--- config.mk ---
export PLATFORM = asap7
export DESIGN_NAME = adc_scan
export DESIGN_NICKNAME = d
export VERILOG_FILES = /design/src/rtl/adc_scan.sv
export SDC_FILE = /design/constraint.sdc
export NUM_CORES = 1
export LEC_CHECK = 0
export BUFFER_PORTS_ARGS = -buffer_cell BUFx4_ASAP7_75t_R
export CORE_MARGIN = 0.75
export CORE_UTILIZATION = 45
export CORNER = TC
export CTS_BUF_LIST = BUFx4_ASAP7_75t_R
export CTS_CLUSTER_DIAMETER = 50
export DETAILED_ROUTE_END_ITERATION = 10
export GPL_TIMING_DRIVEN = 0
export HOLD_SLACK_MARGIN = 6.0
export PLACE_DENSITY = 0.78
export SLEW_MARGIN = 40
export SYNTH_ARGS = -nofsm -noshare
export SYNTH_HDL_FRONTEND = slang
export SYNTH_SLANG_ARGS = --single-unit
--- constraint.sdc ---
# times in ps, capacitances in fF
create_clock -name sclk -period 940 [get_ports sclk]
set_clock_uncertainty 10 [all_clocks]
set_input_delay 94 -clock sclk [delete_from_list [all_inputs] [get_ports sclk]]
set_output_delay 94 -clock sclk [all_outputs]
set_load 5 [all_outputs]
--- src/rtl/adc_scan.sv ---
// adc_scan: SPI master for the MCP300x/MCP320x ADC family. It runs single-shot or masked
// round-robin scan conversions and keeps the latest result of each channel in a flat bank.
//   sclk      in  serial clock; control logic on negedge, sdi captured on posedge
//   rst_n     in  asynchronous reset, active-low
//   mode      in  0: single-shot, 1: continuous scan
//   start     in  single-shot request, level-sampled in IDLE
//   ch_sel    in  single-shot channel
//   diff      in  1: pseudo-differential, 0: single-ended
//   ch_mask   in  scan enable per channel
//   sdi       in  ADC DOUT
//   sdo       out ADC DIN
//   cs_n      out ADC chip select, active-low
//   busy      out high while not idle
//   vld       out one-period pulse when a result is written
//   vld_ch    out channel of the result flagged by vld
//   scan_done out pulses with vld of the last enabled channel in a scan pass
//   vec       out result bank, channel i at vec[i*DW +: DW]
module adc_scan #(
    parameter int NCH = 8,
    parameter int DW  = 12,
    parameter int GAP = 2
) (
    input  logic              sclk,
    input  logic              rst_n,
    input  logic              mode,
    input  logic              start,
    input  logic [2:0]        ch_sel,
    input  logic              diff,
    input  logic [NCH-1:0]    ch_mask,
    input  logic              sdi,
    output logic              sdo,
    output logic              cs_n,
    output logic              busy,
    output logic              vld,
    output logic [2:0]        vld_ch,
    output logic              scan_done,
    output logic [NCH*DW-1:0] vec
);
    localparam int CW = $clog2(DW + GAP + 9);
    localparam logic [CW-1:0] K_CAP0 = CW'(7);
    localparam logic [CW-1:0] K_CAP1 = CW'(6 + DW);
    localparam logic [CW-1:0] K_END  = CW'(7 + DW);
    localparam logic [CW-1:0] K_EVAL = CW'(7 + DW + GAP);

    typedef enum logic [1:0] {S_IDLE, S_CONV, S_GAP} state_t;

    state_t              state_q, state_d;
    logic [CW-1:0]       cnt_q, cnt_d, kn;
    logic [2:0]          ch_q, ch_d, vld_ch_q, vld_ch_d, new_ch;
    logic                sgl_q, sgl_d, scan_q, scan_d;
    logic [NCH-1:0]      mask_q, mask_d;
    logic                cs_n_q, cs_n_d, sdo_q, sdo_d;
    logic                vld_q, vld_d, done_q, done_d;
    logic [NCH*DW-1:0]   vec_q, vec_d;
    logic [DW-1:0]       cap_q, cap_d;
    logic                go, cont, launch;

    function automatic logic [2:0] lowest(input logic [NCH-1:0] m);
        logic [2:0] r;
        r = '0;
        for (int i = NCH - 1; i >= 0; i--) if (m[i]) r = 3'(i);
        return r;
    endfunction

    // Smallest enabled channel above cur, wrapping to the lowest one.
    function automatic logic [2:0] next_ch(input logic [NCH-1:0] m, input logic [2:0] cur);
        logic [2:0] r;
        r = lowest(m);
        for (int i = NCH - 1; i >= 0; i--) if (m[i] && 3'(i) > cur) r = 3'(i);
        return r;
    endfunction

    always_comb begin
        state_d  = state_q;
        cnt_d    = cnt_q;
        ch_d     = ch_q;
        sgl_d    = sgl_q;
        scan_d   = scan_q;
        mask_d   = mask_q;
        cs_n_d   = cs_n_q;
        sdo_d    = sdo_q;
        vld_d    = 1'b0;
        vld_ch_d = vld_ch_q;
        done_d   = 1'b0;
        vec_d    = vec_q;
        launch   = 1'b0;
        kn       = cnt_q + CW'(1);
        go       = mode ? |ch_mask : start;
        // A scan only continues from the end of a gap that followed a scan frame.
        cont     = (state_q == S_GAP) && scan_q && mode && |ch_mask;
        new_ch   = cont ? next_ch(ch_mask, ch_q) : (mode ? lowest(ch_mask) : ch_sel);
        unique case (state_q)
            S_IDLE: launch = go;
            S_CONV: begin
                cnt_d = kn;
                sdo_d = (kn == CW'(1)) ? sgl_q :
                        (kn == CW'(2)) ? ch_q[2] :
                        (kn == CW'(3)) ? ch_q[1] :
                        (kn == CW'(4)) ? ch_q[0] : 1'b0;
                if (kn == K_END) begin
                    state_d  = S_GAP;
                    cs_n_d   = 1'b1;
                    vld_d    = 1'b1;
                    vld_ch_d = ch_q;
                    // The pass ends when no enabled channel lies above this one.
                    done_d   = scan_q && (next_ch(mask_q, ch_q) <= ch_q);
                    // Channels beyond NCH match no slot, so their result is dropped.
                    for (int i = 0; i < NCH; i++) if (ch_q == 3'(i)) vec_d[i*DW +: DW] = cap_q;
                end
            end
            S_GAP: begin
                cnt_d = kn;
                if (kn == K_EVAL) begin
                    state_d = S_IDLE;
                    launch  = go;
                end
            end
            default: state_d = S_IDLE;
        endcase
        if (launch) begin
            state_d = S_CONV;
            cnt_d   = '0;
            cs_n_d  = 1'b0;
            sdo_d   = 1'b1;
            ch_d    = new_ch;
            sgl_d   = ~diff;
            scan_d  = mode;
            mask_d  = ch_mask;
        end
    end

    // The null bit (after negedge 6) is skipped; DW bits follow MSB first.
    always_comb begin
        cap_d = (state_q == S_CONV && cnt_q >= K_CAP0 && cnt_q <= K_CAP1) ?
                {cap_q[DW-2:0], sdi} : cap_q;
    end

    always_ff @(negedge sclk or negedge rst_n) begin
        if (!rst_n) begin
            state_q  <= S_IDLE;
            cnt_q    <= '0;
            ch_q     <= '0;
            sgl_q    <= 1'b0;
            scan_q   <= 1'b0;
            mask_q   <= '0;
            cs_n_q   <= 1'b1;
            sdo_q    <= 1'b0;
            vld_q    <= 1'b0;
            vld_ch_q <= '0;
            done_q   <= 1'b0;
            vec_q    <= '0;
        end else begin
            state_q  <= state_d;
            cnt_q    <= cnt_d;
            ch_q     <= ch_d;
            sgl_q    <= sgl_d;
            scan_q   <= scan_d;
            mask_q   <= mask_d;
            cs_n_q   <= cs_n_d;
            sdo_q    <= sdo_d;
            vld_q    <= vld_d;
            vld_ch_q <= vld_ch_d;
            done_q   <= done_d;
            vec_q    <= vec_d;
        end
    end

    always_ff @(posedge sclk or negedge rst_n) begin
        if (!rst_n) cap_q <= '0;
        else        cap_q <= cap_d;
    end

    assign sdo       = sdo_q;
    assign cs_n      = cs_n_q;
    assign busy      = (state_q != S_IDLE);
    assign vld       = vld_q;
    assign vld_ch    = vld_ch_q;
    assign scan_done = done_q;
    assign vec       = vec_q;
endmodule

======== Yosys cells after proc, flatten, opt, wreduce, memory -nomap -nowiden ========
Index checks and enable logic that the tools add are counted.
word-level totals
  register bits after elaboration ......... 135
  bits of input ports ..................... 17
  output and inout port bits .............. 104
  word-level logic and storage cells ...... 145
cells by class
  add/sub/neg operators ................... 1
  order comparisons ....................... 10
  equality and inequality tests ........... 18
  multiplexer cells ....................... 56
  bitwise logic cells ..................... 1
  reductions and logical operators ........ 39
operators with widths
  kind                                                               number
  2-to-1 mux 3 bit                                                   34
  AND reduction 3 bit                                                9
  logical AND 1 bit                                                  20
  2-to-1 mux 1 bit                                                   15
  == test 3 bit, second input constant                               4
  > comparator 3 bit, first input constant                           4
  == test 5 x 2 -> 1 bit, second input constant                      2
  == test 5 bit, second input constant                               2
  2-to-1 mux 5 bit                                                   2
  nonzero test 2 bit                                                 4
  OR reduction 8 bit                                                 1
  == test 3 x 2 -> 1 bit, second input constant                      2
  > comparator 2 x 3 -> 1 bit, first input constant                  2
  2-to-1 mux 2 bit                                                   3
  one-hot mux 2 bit (3 select lines)                                 1
  adder 5 x 1 -> 5 bit, second input constant                        1
  == test 5 x 1 -> 1 bit, second input constant                      1
  == test 5 x 3 -> 1 bit, second input constant                      1
  greater-or-equal comparator 5 x 3 -> 1 bit, second input constant  1
  <= comparator 5 bit, second input constant                         1
  AND reduction 2 bit                                                2
  == test 3 x 1 -> 1 bit, second input constant                      1
  > comparator 1 x 3 -> 1 bit, first input constant                  1
  <= comparator 3 bit                                                1
  10 further kinds                                                   10

======== Longest topological paths before layout ========
Gate-level depths: netlist of run 1.
  word-level depth ........................ 21
  mapped depth ............................ 12
  mapped depth without buffers ............ 9

==> flow_metrics.py, run 1 <==
metrics = {
    "outcome": {
        "outcome": "completed",
    },
    "clock_tree": {
        "cts.root.buffer_cell": "BUFx4",
        "cts_setup_buffers": 0,
        "clk_pin_slew_ps": 29,
        "h-tree-depth": 4,
        "cts_resized": 0,
        "clock_latency_ps": 91,
        "postCtsHoldBufs": 0,
        "cts.sinks": 135,
        "clk_path_buf_depth": 2,
        "cts_made_buffers": 17,
        "cts_tree": "done",
    },
    "critical_path": {
        "r2r_slack_ps": 158,
        "critPathSlowestCell": "DFFASRHQNx1",
        "crit_path_end_kind": "output pin",
        "crit_arrival_ps": 698,
        "cpPeakStageDelay_ps": 79,
        "startpoint": "state_q[1]$_DFFE_NN0P_",
        "cp_cell_sequence": "NAND2x1 > BUFx4",
        "critPathKind": "register to output pin",
        "startpoint_type": "register",
        "worstRegToRegCells": 7,
        "cp.required_ps": 836,
        "worstPathMaxFanout": 6,
        "r2r_end": "cap_q[8]$_DFFE_PN0P_",
        "r2r_start": "cnt_q[4]$_DFFE_NN0P_",
    },
    "synthesis": {
        "synth_top_area_frac": 0.5182,
        "yosys.area.top_type": "DFFASRHQNx1",
        "ys_top_cells_by_area": "DFFASRHQNx1, OA21x2, NAND2x1",
        "synth_comb_area_leader": "compound AO/OA/AOI/OAI gates",
        "synthFlopType": "DFFASRHQNx1",
        "yosysMostFrequentCell": "DFFASRHQNx1",
        "synth_compound_gate_area_share": 0.1990,
        "ys_types": 37,
        "synth_simple_gate_area_share": 0.1715,
        "synth_fa_ha_area_frac": 0,
        "synth-seq-cells": 135,
        "synth-xor-area-share": 0.006495,
        "ys_seq_area_frac": 0.5182,
        "ys_warn_count": 1,
        "yosys-top-cells-count": "DFFASRHQNx1, INVx1, NAND2x1, OA21x2, AOI21x1",
        "postSynthAreaPerCell_um2": 0.1423,
        "syn_inst": 694,
        "syn_area_um2": 98.77,
        "synthArstFlopShare": 1.000,
    },
    "routing": {
        "vias_per_cell": 6.229,
        "vias": 7549,
        "m3WireLength_mm": 1.052,
        "drtPass1Iterations": 4,
        "post_drt_wl_per_cell_um": 1.719,
        "wl_m2_um": 709,
        "ant_nets": 0,
        "wl_m4_um": 252,
        "drt_wl_total_mm": 2.083,
        "drt_iter0_drc": 190,
        "drcViolationCount": 0,
    },
    "power_and_ir_drop": {
        "power_switching_share": 0.4506,
        "peakVddDrop_mv": 2.162,
        "p_total_w": 0.0008745,
        "share_comb_of_total_power": 0.496,
        "intPower_w": 0.0004804,
        "powerDensity_mw_per_mm2": 6689,
        "p_leak_nw": 107.5,
        "pwr-share-seq": 0.293,
        "switching_power_w": 0.0003941,
        "clockPowerShare": 0.211,
    },
    "floorplan": {
        "die_w_um": 16.31,
        "core_um2": 215.7,
        "placementRows": 54,
        "die_h_um": 16.31,
        "die-area_um2": 266.1,
        "initial_core_util": 0.4578,
        "io_pins": 121,
    },
    "hold_path": {
        "worstHoldEndpoint": "cap_q[0]$_DFFE_PN0P_",
        "worstHoldStart": "sdi",
        "worstHoldPathCells": 2,
        "hold_path_class": "input port to register",
    },
    "grt": {
        "track_usage": 0.09848,
        "overflow": 0,
        "grt_max_degree": 54,
        "grt_pass1_wl_mm": 3.344,
        "grt_pass1_vias": 7185,
    },
    "layout": {
        "finalInstanceArea_um2": 130.8,
        "final_nets": 1108,
        "n_antenna_cell": 0,
        "syn2layout_area_growth_pct": 32.39,
        "layout-drive-gt1-share": 0.3170,
        "final_util": 0.6061,
    },
    "sta": {
        "finalSetupViolations": 0,
        "whs_ps": 32.11,
        "hold_viol_final": 0,
        "drv_slew": 0,
        "finalSetupTns_ps": 0,
        "worst_slew_margin_rel": 0.7444,
        "worst_pin_slew_ps": 81.78,
        "rsz0062_at_grt": "false",
    },
    "flow_run": {
        "maxCapViolations": 0,
    },
    "place": {
        "place_area_um2": 120.9,
        "globalplace.congestion": 0.5473,
        "dp_hpwl_mm": 1.461,
        "port_buffers": 120,
    },
}
registers in the layout, indices dropped and copies added, names as in the netlist:
| register | count |
|---|---|
| vec | 96 |
| vld | 1 |
| vld_ch | 3 |
| cs_n | 1 |
| cap_q | 12 |
| mask_q | 8 |
| sdo | 1 |
| cnt_q | 5 |
| ch_q | 3 |
| sgl_q | 1 |
| scan_done | 1 |
| scan_q | 1 |
| state_q | 2 |
metrics by stage:
| stage | instances | setup WS, ps |
|---|---|---|
| after floorplan | 828 | 145.0 |
| after global placement | 1056 | 95.89 |
| after detailed placement | 1058 | 96.55 |
| after CTS | 1212 | 134.3 |
| after global routing | 1212 | 127.2 |
| final | 1212 | 138.2 |
area by class of cell:
| cell class | count | area [um2] |
|---|---|---|
| plain buffers | 49 | 4.359 |
| fillers | 1132 | 84.97 |
| multi-input cells | 374 | 37.24 |
| flip-flops and latches | 135 | 51.18 |
| clock inverters | 138 | 8.121 |
| inverters | 134 | 5.905 |
| clock buffers | 17 | 1.735 |
| tie cells | 135 | 5.905 |
| repair buffers | 122 | 13.17 |
| well taps | 108 | 3.149 |
metal layers:
layer,GRT usage,up-vias,share of wire
M2,0.2157,4042,0.34
M5,0.03757,0,0.033
M6,0,0,0
M7,0,-,0
M1,-,2853,-
M3,0.1962,555,0.51
M4,0.03646,99,0.12
worst max-delay path, delay by kind of cell, from the launching register on:
kind                   cells  cell delay [ps]
buffers and inverters      1               33
flip-flops                 1               79
AND/OR/NAND/NOR            1               24
cell usage in the layout, fill, tap and decap left out, drive strengths merged, types with 5 or more instances in the layout:
| master | instances |
|---|---|
| INV | 266 |
| BUF | 188 |
| DFFASRHQN | 135 |
| TIEHI | 135 |
| NAND2 | 92 |
| OA21 | 92 |
| AOI21 | 41 |
| AND3 | 36 |
| AND2 | 24 |
| AO21 | 18 |
| OR2 | 13 |
| OA211 | 9 |
| OR3 | 8 |
| CKINVDC | 6 |
| NOR2 | 5 |
| OR4 | 5 |
| AO32 | 5 |
power by group through the flow:
stage	combinational [W]	sequential, W	clock [W]
after global placement	0.000429	0.000259	0.0000299
after floorplan	0.000318	0.000255	0.0000299
after detailed placement	0.000434	0.000260	0.0000299
after global routing	0.000452	0.000260	0.000200
final	0.000434	0.000257	0.000184
after CTS	0.000435	0.000257	0.000185
kinds of logic (layout without fill, tap and decap cells):
group / Yosys count / count (layout)
DFF: 135 / 135
xor gates and xnor gates: 4 / 4
other: 1 / 135
and+or+nand+nor: 190 / 190
buffers and inverters: 184 / 460
AOI/OAI and AO/OA: 180 / 180
worst max-delay path by stage:
stage                          end  cells after the start
4_1_cts                       busy                      2
2_1_floorplan  ch_q[2]$_DFFE_NN0P_                      6
3_3_place_gp   ch_q[2]$_DFFE_NN0P_                      7
6_report                      busy                      2
3_5_place_dp   ch_q[2]$_DFFE_NN0P_                      7
5_1_grt                       busy                      2
Power figures use the tool's default switching activity.
==> run 2, diff against run 1 <==
--- a/config.mk
+++ b/config.mk
@@ -15,6 +15,7 @@
 export GPL_TIMING_DRIVEN = 0
 export HOLD_SLACK_MARGIN = 6.0
 export PLACE_DENSITY = 0.78
+export REMOVE_ABC_BUFFERS = 1
 export SLEW_MARGIN = 40
 export SYNTH_ARGS = -nofsm -noshare
 export SYNTH_HDL_FRONTEND = slang
==> run 2 against run 1 <==
  * Cell count shrank 2.7%
  * Die area is the same
  * Worst hold slack gained 0.75 ps
  * Worst setup slack worse by 0.27 ps
  * Critical path type unchanged
  * Total power is 2.3% lower
  * Combinational power decreased by 12%
  * Critical endpoint unchanged
  * Final area is 2.1% lower
  * Sequential share of layout area up 0.82 points
  * Non-clock buffer count decreased by 32
  * Highest routed layer unchanged
==> flow_metrics.py, run 2 (synthesis results as in run 1) <==
metrics = {
    "outcome": {
        "outcome": "completed",
    },
    "sta": {
        "worst_slew_margin_rel": 0.5464,
        "drv_slew": 0,
        "rsz0062_at_grt": "false",
        "whs_ps": 32.86,
        "worst_pin_slew_ps": 145.2,
        "finalSetupViolations": 0,
        "hold_viol_final": 0,
        "finalSetupTns_ps": 0,
    },
    "hold_path": {
        "hold_path_class": "input port to register",
    },
    "power_and_ir_drop": {
        "powerDensity_mw_per_mm2": 6672,
        "peakVddDrop_mv": 1.805,
        "p_leak_nw": 104.8,
        "p_total_w": 0.0008544,
    },
    "layout": {
        "mostFrequentLayoutCell": "INVx1",
        "layout-drive-gt1-share": 0.2951,
        "largest_reg_flops": 96,
        "n_fill_cell": 1117,
        "final_util": 0.5937,
        "n_antenna_cell": 0,
        "final_nets": 1076,
        "final_cell_mix": "INVx1, BUFx4, DFFASRHQNx1, TIEHIx1",
        "syn2layout_area_growth_pct": 29.67,
    },
    "grt": {
        "grt_pass1_wl_mm": 3.329,
        "grt_pass1_vias": 7066,
        "track_usage": 0.09848,
        "overflow": 0,
        "grt_max_degree": 53,
    },
    "clock_tree": {
        "cts_tree": "done",
        "cts_resized": 0,
        "clk_path_buf_depth": 2,
        "cts_setup_buffers": 0,
        "cts_made_buffers": 17,
        "clk_pin_slew_ps": 27,
        "cts.sinks": 135,
        "clock_latency_ps": 91,
        "cts.root.buffer_cell": "BUFx4",
        "postCtsHoldBufs": 0,
        "h-tree-depth": 4,
    },
    "critical_path": {
        "r2r_slack_ps": 176,
        "r2r_start": "cnt_q[3]$_DFFE_NN0P_",
        "cp.required_ps": 836,
        "worstPathMaxFanout": 6,
        "crit_path_end_kind": "output pin",
        "worstRegToRegCells": 5,
        "critPathKind": "register to output pin",
        "startpoint_type": "register",
        "startpoint": "state_q[1]$_DFFE_NN0P_",
        "cp-endpoint": "busy",
        "r2r_end": "cap_q[8]$_DFFE_PN0P_",
        "crit_arrival_ps": 698,
    },
    "routing": {
        "drcViolationCount": 0,
        "post_drt_wl_per_cell_um": 1.770,
        "ant_nets": 0,
        "drtPass1Iterations": 4,
        "drt_iter0_drc": 180,
        "drt_wl_total_mm": 2.087,
        "vias": 7486,
        "vias_per_cell": 6.349,
    },
    "floorplan": {
        "initial_core_util": 0.4578,
        "io_pins": 121,
        "die_w_um": 16.31,
        "die_h_um": 16.31,
        "placementRows": 54,
        "core_um2": 215.7,
        "die-area_um2": 266.1,
    },
    "flow_run": {
        "maxCapViolations": 0,
    },
    "place": {
        "dp_hpwl_mm": 1.475,
        "globalplace.congestion": 0.5456,
        "port_buffers": 120,
    },
}
==> run 2: critical path, stage by stage, from the launching register on <==
cell and delay [ps]:
DFFASRHQNx1 79, NAND2x1 24, BUFx4 33
==> run 2: routing by layer <==
metal,routed length [um],part of all wire,vias up,global-route usage
M6,0,0,0,0
M5,74,0.035,0,0.03741
M7,0,0,-,0
M1,-,-,2788,-
M3,1052,0.50,488,0.1972
M2,745,0.36,4098,0.2168
M4,214,0.10,112,0.03408
==> run 2: worst min-delay path by stage <==
stage,startpoint,endpoint,slack [ps],depth (start not counted)
after floorplan,vec[0]$_DFFE_NN0P_,vec[0]$_DFFE_NN0P_,46,1
after global placement,vec[38]$_DFFE_NN0P_,vec[38]$_DFFE_NN0P_,48,1
after detailed placement,vec[1]$_DFFE_NN0P_,vec[1]$_DFFE_NN0P_,48,1
after CTS,sdi,cap_q[0]$_DFFE_PN0P_,31,2
after global routing,sdi,cap_q[0]$_DFFE_PN0P_,28,2
final,sdi,cap_q[0]$_DFFE_PN0P_,33,2
==> run 2: area by class of cell <==
cell class              instances  area [um2]  area share
flip-flops and latches        135       51.18      0.3996
multi-input cells             374       37.24      0.2908
repair buffers                139       15.47      0.1208
clock inverters               137       7.494     0.05852
inverters                     134       5.905     0.04611
tie cells                     135       5.905     0.04611
well taps                     108       3.149     0.02459
clock buffers                  17       1.735     0.01355
==> run 2: power breakdown <==
| group | leakage, nW | total (W) | internal [W] | switching (W) |
|---|---|---|---|---|
| clock | 6.69 | 0.000177 | 0.0000624 | 0.000115 |
| sequential | 20.9 | 0.000295 | 0.000226 | 0.0000687 |
| combinational | 77.2 | 0.000382 | 0.000180 | 0.000202 |
| total | 105 | 0.000854 | 0.000469 | 0.000386 |
==> run 2: per-stage QoR <==
step,setup WS [ps],instances,instance area (um2)
2_1_floorplan,107.2,779,100.3
3_3_place_gp,48.67,1007,115.7
3_5_place_dp,94.50,1026,118.9
4_1_cts,135.8,1179,128.1
5_1_grt,126.6,1179,128.1
6_report,137.9,1179,128.1
